<file path="src/rtl/box_table_loader.sv">
// Double-buffered box descriptor table: writes land in a shadow copy, which is committed
// atomically to the active copy at a frame boundary. Optional macro: BOXTBL_TIMEOUT_EN.
module box_table_loader #(
   parameter int unsigned NBOX    = 10,
   parameter int unsigned CW      = 12,
   parameter int unsigned TW      = 8,
   parameter int unsigned TIMEOUT = 1000000
) (
   input  logic                 clk_i,
   input  logic                 rst_i,
   input  logic                 frame_start_i,
   input  logic                 wr_valid_i,
   output logic                 wr_ready_o,
   input  logic [3:0]           wr_idx_i,
   input  logic [CW-1:0]        wr_xmin_i,
   input  logic [CW-1:0]        wr_xmax_i,
   input  logic [CW-1:0]        wr_ymin_i,
   input  logic [CW-1:0]        wr_ymax_i,
   input  logic [TW-1:0]        wr_BDthY_i,
   input  logic [TW-1:0]        wr_BDthU_i,
   input  logic [TW-1:0]        wr_BDthV_i,
   input  logic [TW-1:0]        wr_Bth_i,
   input  logic [TW-1:0]        wr_BckGndBuildTH_i,
   input  logic                 wr_update_i,
   input  logic                 commit_req_i,
   output logic                 commit_pending_o,
   output logic                 commit_done_o,
   output logic                 err_idx_o,
   output logic                 timeout_o,
   output logic [NBOX*CW-1:0]   box_xmin_o,
   output logic [NBOX*CW-1:0]   box_xmax_o,
   output logic [NBOX*CW-1:0]   box_ymin_o,
   output logic [NBOX*CW-1:0]   box_ymax_o,
   output logic [NBOX*TW-1:0]   BDthY_o,
   output logic [NBOX*TW-1:0]   BDthU_o,
   output logic [NBOX*TW-1:0]   BDthV_o,
   output logic [NBOX*TW-1:0]   Bth_o,
   output logic [NBOX*TW-1:0]   BckGndBuildTH_o,
   output logic [NBOX-1:0]      update_o
);

   if (NBOX < 1 || NBOX > 16 || TIMEOUT < 1 || TIMEOUT > 32'd1048575) begin : g_bad_param
      $error("box_table_loader: NBOX or TIMEOUT out of range");
   end

   typedef struct packed {
      logic [CW-1:0] xmin;
      logic [CW-1:0] xmax;
      logic [CW-1:0] ymin;
      logic [CW-1:0] ymax;
      logic [TW-1:0] thy;
      logic [TW-1:0] thu;
      logic [TW-1:0] thv;
      logic [TW-1:0] bth;
      logic [TW-1:0] bck;
      logic          upd;
   } entry_t;

   typedef enum logic [0:0] {StIdle, StArmed} state_e;

   state_e state_q, state_d;
   entry_t shadow_q [NBOX];
   entry_t active_q [NBOX];
   entry_t wr_entry;
   logic   wr_hs, idx_ok, commit, commit_done_q, err_idx_q, tmo_hit;

   assign idx_ok = ({1'b0, wr_idx_i} < 5'(NBOX));
   assign wr_hs  = wr_valid_i && wr_ready_o;

   always_comb begin
      wr_entry = '{xmin: wr_xmin_i, xmax: wr_xmax_i, ymin: wr_ymin_i, ymax: wr_ymax_i,
                   thy: wr_BDthY_i, thu: wr_BDthU_i, thv: wr_BDthV_i, bth: wr_Bth_i,
                   bck: wr_BckGndBuildTH_i, upd: wr_update_i};
   end

   // A frame_start coinciding with commit_req in IDLE only arms; the commit waits a frame.
   always_comb begin
      state_d    = state_q;
      wr_ready_o = 1'b0;
      commit     = 1'b0;
      case (state_q)
         StIdle: begin
            wr_ready_o = 1'b1;
            if (commit_req_i) state_d = StArmed;
         end
         StArmed: begin
            if (frame_start_i || tmo_hit) begin
               commit  = 1'b1;
               state_d = StIdle;
            end
         end
         default: state_d = StIdle;
      endcase
   end

   always_ff @(posedge clk_i) begin
      if (rst_i) begin
         state_q       <= StIdle;
         commit_done_q <= 1'b0;
         err_idx_q     <= 1'b0;
         for (int unsigned i = 0; i < NBOX; i++) begin
            shadow_q[i] <= '0;
            active_q[i] <= '0;
         end
      end else begin
         state_q       <= state_d;
         commit_done_q <= commit;
         if (wr_hs && !idx_ok) err_idx_q <= 1'b1;
         for (int unsigned i = 0; i < NBOX; i++) begin
            if (wr_hs && wr_idx_i == 4'(i)) shadow_q[i] <= wr_entry;
            if (commit) active_q[i] <= shadow_q[i];
         end
      end
   end

`ifdef BOXTBL_TIMEOUT_EN
   logic [19:0] tmo_cnt_q;
   logic        timeout_q;

   assign tmo_hit = (state_q == StArmed) && (tmo_cnt_q == 20'(TIMEOUT - 1));

   // Counter idles at zero so it starts from zero on every entry to ARMED.
   always_ff @(posedge clk_i) begin
      if (rst_i) begin
         tmo_cnt_q <= '0;
         timeout_q <= 1'b0;
      end else begin
         if (state_q == StArmed) tmo_cnt_q <= tmo_cnt_q + 20'd1;
         else                    tmo_cnt_q <= '0;
         if (tmo_hit && !frame_start_i) timeout_q <= 1'b1;
      end
   end

   assign timeout_o = timeout_q;
`else
   assign tmo_hit   = 1'b0;
   assign timeout_o = 1'b0;
`endif

   assign commit_pending_o = (state_q == StArmed);
   assign commit_done_o    = commit_done_q;
   assign err_idx_o        = err_idx_q;

   for (genvar g = 0; g < NBOX; g++) begin : g_out
      assign box_xmin_o[g*CW +: CW]      = active_q[g].xmin;
      assign box_xmax_o[g*CW +: CW]      = active_q[g].xmax;
      assign box_ymin_o[g*CW +: CW]      = active_q[g].ymin;
      assign box_ymax_o[g*CW +: CW]      = active_q[g].ymax;
      assign BDthY_o[g*TW +: TW]         = active_q[g].thy;
      assign BDthU_o[g*TW +: TW]         = active_q[g].thu;
      assign BDthV_o[g*TW +: TW]         = active_q[g].thv;
      assign Bth_o[g*TW +: TW]           = active_q[g].bth;
      assign BckGndBuildTH_o[g*TW +: TW] = active_q[g].bck;
      assign update_o[g]                 = active_q[g].upd;
   end

endmodule

</file>
<file path="config.mk">
export PLATFORM = asap7
export DESIGN_NAME = box_table_loader
export DESIGN_NICKNAME = d
export VERILOG_FILES = /design/src/rtl/box_table_loader.sv
export SDC_FILE = /design/constraint.sdc
export NUM_CORES = 2
export LEC_CHECK = 0
export BUFFER_PORTS_ARGS = -buffer_cell BUFx2_ASAP7_75t_R
export CORE_MARGIN = 1.2
export CORE_UTILIZATION = 48
export CORNER = WC
export CTS_CLUSTER_DIAMETER = 50
export DETAILED_ROUTE_END_ITERATION = 8
export GPL_TIMING_DRIVEN = 0
export PLACE_DENSITY = 0.7
export SLEW_MARGIN = 20
export SYNTH_ARGS = -nofsm -noshare
export SYNTH_HDL_FRONTEND = slang
export SYNTH_SLANG_ARGS = --single-unit
</file>
<file path="constraint.sdc">
# times in ps, capacitances in fF
create_clock -name clk_i -period 680 [get_ports clk_i]
set_clock_uncertainty 5 [all_clocks]
set_input_delay 68 -clock clk_i [delete_from_list [all_inputs] [get_ports clk_i]]
set_output_delay 68 -clock clk_i [all_outputs]
set_load 10 [all_outputs]
</file>
==> results.tsv <==
stage	metric	value	unit
power	sw frac	21.8	%
clock_tree	CTS tree	built	
sta	count of final setup violators	0	
grt	vias in the first global route	56757	
grt	first-pass GRT wire length	38700	um
sta	worst hold margin	10.0	ps
synth	Synth Flop Type	DFFHQNx1	
worst_setup_path	CP Cell Sequence	NAND2x1, OR5x1, BUFx2, BUFx2, BUFx3, OAI21x1, OA21x2	
sta	unrepaired setup endpoints after global routing	no	
placement	port buffer count	901	
layout	antenna cells	0	
placement	Final HPWL DP	20800	um
power	Overall Power	0.00491	W
worst_setup_path	Worst Setup SP	commit_pending_o	
die	Die Ht	46.6	um
drt	WL final	28300	um
sta	Tcrit/Tclk final	99.3	%
worst_setup_path	Buf/Inv on CP	3	
die	die area	2170	sq um
flow_run	max cap viols	0	
power	Logic pwr share	5.7	%
power	Net Sw Power	0.00107	W
power	share of power burned in registers	51.3	%
layout	fraction of layout cells with a size suffix above 1	36.9	%
synth	Avg Synthesized Cell Area	0.152	sq um
sta	Worst Tran Pin Value	236	ps
drt	M3 WL post-DR	13600	um
synth	Post-Synthesis Cells	6158	
sta	Fin. Hold Viols	0	
worst_setup_path	Crit path max-delay family	buffers and inverters	
power	internal power	0.00382	W
synth	async set or reset register ratio after synthesis	0	%
worst_setup_path	WS Path Type	flip-flop to flip-flop	
synth	top cells by count, synth	DFFHQNx1, INVx1, OAI22x1	
layout	Area Growth Syn to Fin	15.0	%
drt	WL/cell	3.63	um
synth	Syn Nets	6256	
worst_setup_path	FF-to-FF End	shadow_q[4][83]	
die	I/O pin total	993	
worst_setup_path	Worst Reg-to-Reg Cells	7	
drt	WL M2	10000	um
grt	grt total ovfl	0	
drt	DRC errors left	0	
die	Starting Density	48.3	%
synth	post-synth top area share	55.4	%
drt	Vias	65495	
worst_setup_path	WP depth	7	
worst_setup_path	kind of end point of the critical path	flip-flop	
clock_tree	total CTS buffers	94	
power	Pleak	16000	nW
sta	Setup TNS	0	ps
sta	max-slew violation count	0	
min_path	Hold Crit Class	input pin to flip-flop	
worst_setup_path	worst r2r src	commit_pending_o	
synth	mapped cell area	938	sq um
clock_tree	Post-CTS Setup Repair Bufs	0	
synth	synth top area cells	DFFHQNx1, OAI22x1, OAI21x1	
sta	crit path time final	675	ps
worst_setup_path	CP max stage delay	123	ps
grt	largest net degree at the start of global routing	26	
clock_tree	H-tree levels	3	
worst_setup_path	Slowest cell on crit path	DFFHQNx1	
drt	Post-DRT Antenna Nets	0	
worst_setup_path	Reg2Reg Setup Slack	5	ps
synth	top cell type by total area after synthesis	DFFHQNx1	
worst_setup_path	Worst Path Max Fanout	10	
power	PD cells	4550	nW/um^2
sta	Fmax achieved	1.48	GHz
clock_tree	clock-pin slew on the worst setup and hold paths	26	ps
drt	vias per cell	8.41	
clock_tree	Worst-Skew Late Latency	149	ps
layout	Nets	7413	
power	worst vdd ir	2.84	mV
power	clock share of power	43.0	%
synth	count leader, synth	DFFHQNx1	
worst_setup_path	CP dominant cell by count	BUFx2	
sta	final worst setup slack	4.74	ps
synth	Synth Warn #	2	
die	die width	46.6	um
synth	synthesized flop and latch total	1783	
synth	sequential share of the synthesized area	55.4	%
sta	normalized max-slew margin	26.2	%
placement	pre-CTS setup slack	5.00	ps
synth	Unique masters post-synth	20	
grt	gr usage total	15.0	%
worst_setup_path	Worst Path Required	807	ps
drt	initial drt markers	1357	
layout	Finished Core Util	55.6	%
drt	M4 WL	3840	um
die	Rows	163	
worst_setup_path	crit path capture	shadow_q[4][83]	
worst_setup_path	Worst Path Arrival	802	ps
drt	drt first pass iters	4	
status	outcome	finished clean	
clock_tree	clock root buffer	BUFx16f	
die	core region area	1940	sq um
clock_tree	CTS Buffer Depth	3	
worst_setup_path	Worst setup SP type	flip-flop	
placement	GPL Wtd Cong	0.605	
clock_tree	CTS Sinks	1783	
-- layout by cell type (no fill, tap or decap), drive strengths merged --
cell type / n
OR2: 2
AO21: 179
OR3: 1
OA21: 713
AOI211: 1
CKINVDC: 3
OAI22: 890
DFFHQN: 1783
OR4: 4
TIELO: 1
NOR2: 2
AOI21: 1
OA211: 178
INV: 1097
OR5: 5
OAI21: 712
BUF: 1808
NAND2: 4
-- tightest hold or removal path, stage by stage --
cell and delay, ps:
BUFx2 23, BUFx2 51, AO21x1 43
-- registers in the layout, summed over array words and instances (netlist names) --
name	flops
err_idx_o	1
commit_pending_o	1
shadow_q	890
commit_done_o	1
active_q	890
-- worst min path at each step --
stage,from,to,slack [ps],depth (start not counted)
4_1_cts,wr_xmin_i[2],shadow_q[0][79],0.04,3
2_1_floorplan,commit_req_i,commit_pending_o,70,2
6_report,wr_BDthU_i[5],shadow_q[5][30],10,3
3_3_place_gp,shadow_q[5][60],active_q[0][505],72,1
3_5_place_dp,shadow_q[6][18],active_q[0][552],72,1
5_1_grt,wr_ymin_i[7],shadow_q[8][60],4,3
-- routing by layer --
layer  GRT usage (%)  vias up  share of wire (%)
M1                 -    22938                  -
M2              34.8    37071                 36
M6                 0        0              0.078
M3              30.5     4716                 48
M5              2.65       16                2.8
M4              5.05      754                 14
M7                 0        -                  0
-- metrics by stage --
step / area [sq um] / instances
after global routing: 1080 / 7792
after floorplan: 938 / 6158
after global placement: 1020 / 7467
final: 1080 / 7792
after CTS: 1080 / 7792
after detailed placement: 1020 / 7471
-- final cells by class --
| class | count | area, sq um |
|---|---|---|
| buffer | 603 | 46.6 |
| fill | 9329 | 863 |
| multi-input combinational | 2692 | 324 |
| sequential | 1783 | 520 |
| tie | 1 | 0.0437 |
| inverter | 1079 | 47.2 |
| timing repair buffer | 1061 | 77.5 |
| clock inverter | 21 | 2.78 |
| tap | 408 | 11.9 |
| clock buffer | 144 | 48.4 |
-- timing repair --
item | in CTS | in global routing
setup endpoints to repair | 36 | 0
endpoints found under the hold margin | 892 | 0
hold buffers | 156 | 0
gates resized for setup | 1 | 0
-- power groups by stage --
stage	Sequential [W]	Clock, W	Combinational, W
after floorplan	0.00260	0	0.000200
after global placement	0.00260	0	0.000262
after detailed placement	0.00260	0	0.000264
after CTS	0.00252	0.00210	0.000278
after global routing	0.00252	0.00217	0.000287
final	0.00252	0.00211	0.000280
-- cell families after synthesis --
family | after synthesis | synth area share (%)
simple gates | 18 | 0.202
flops | 1783 | 55.4
other cells | 1 | 0.00466
buf+inv | 1682 | 10.0
compound gates | 2674 | 34.4
No activity file was read; power rests on OpenSTA's default activity.
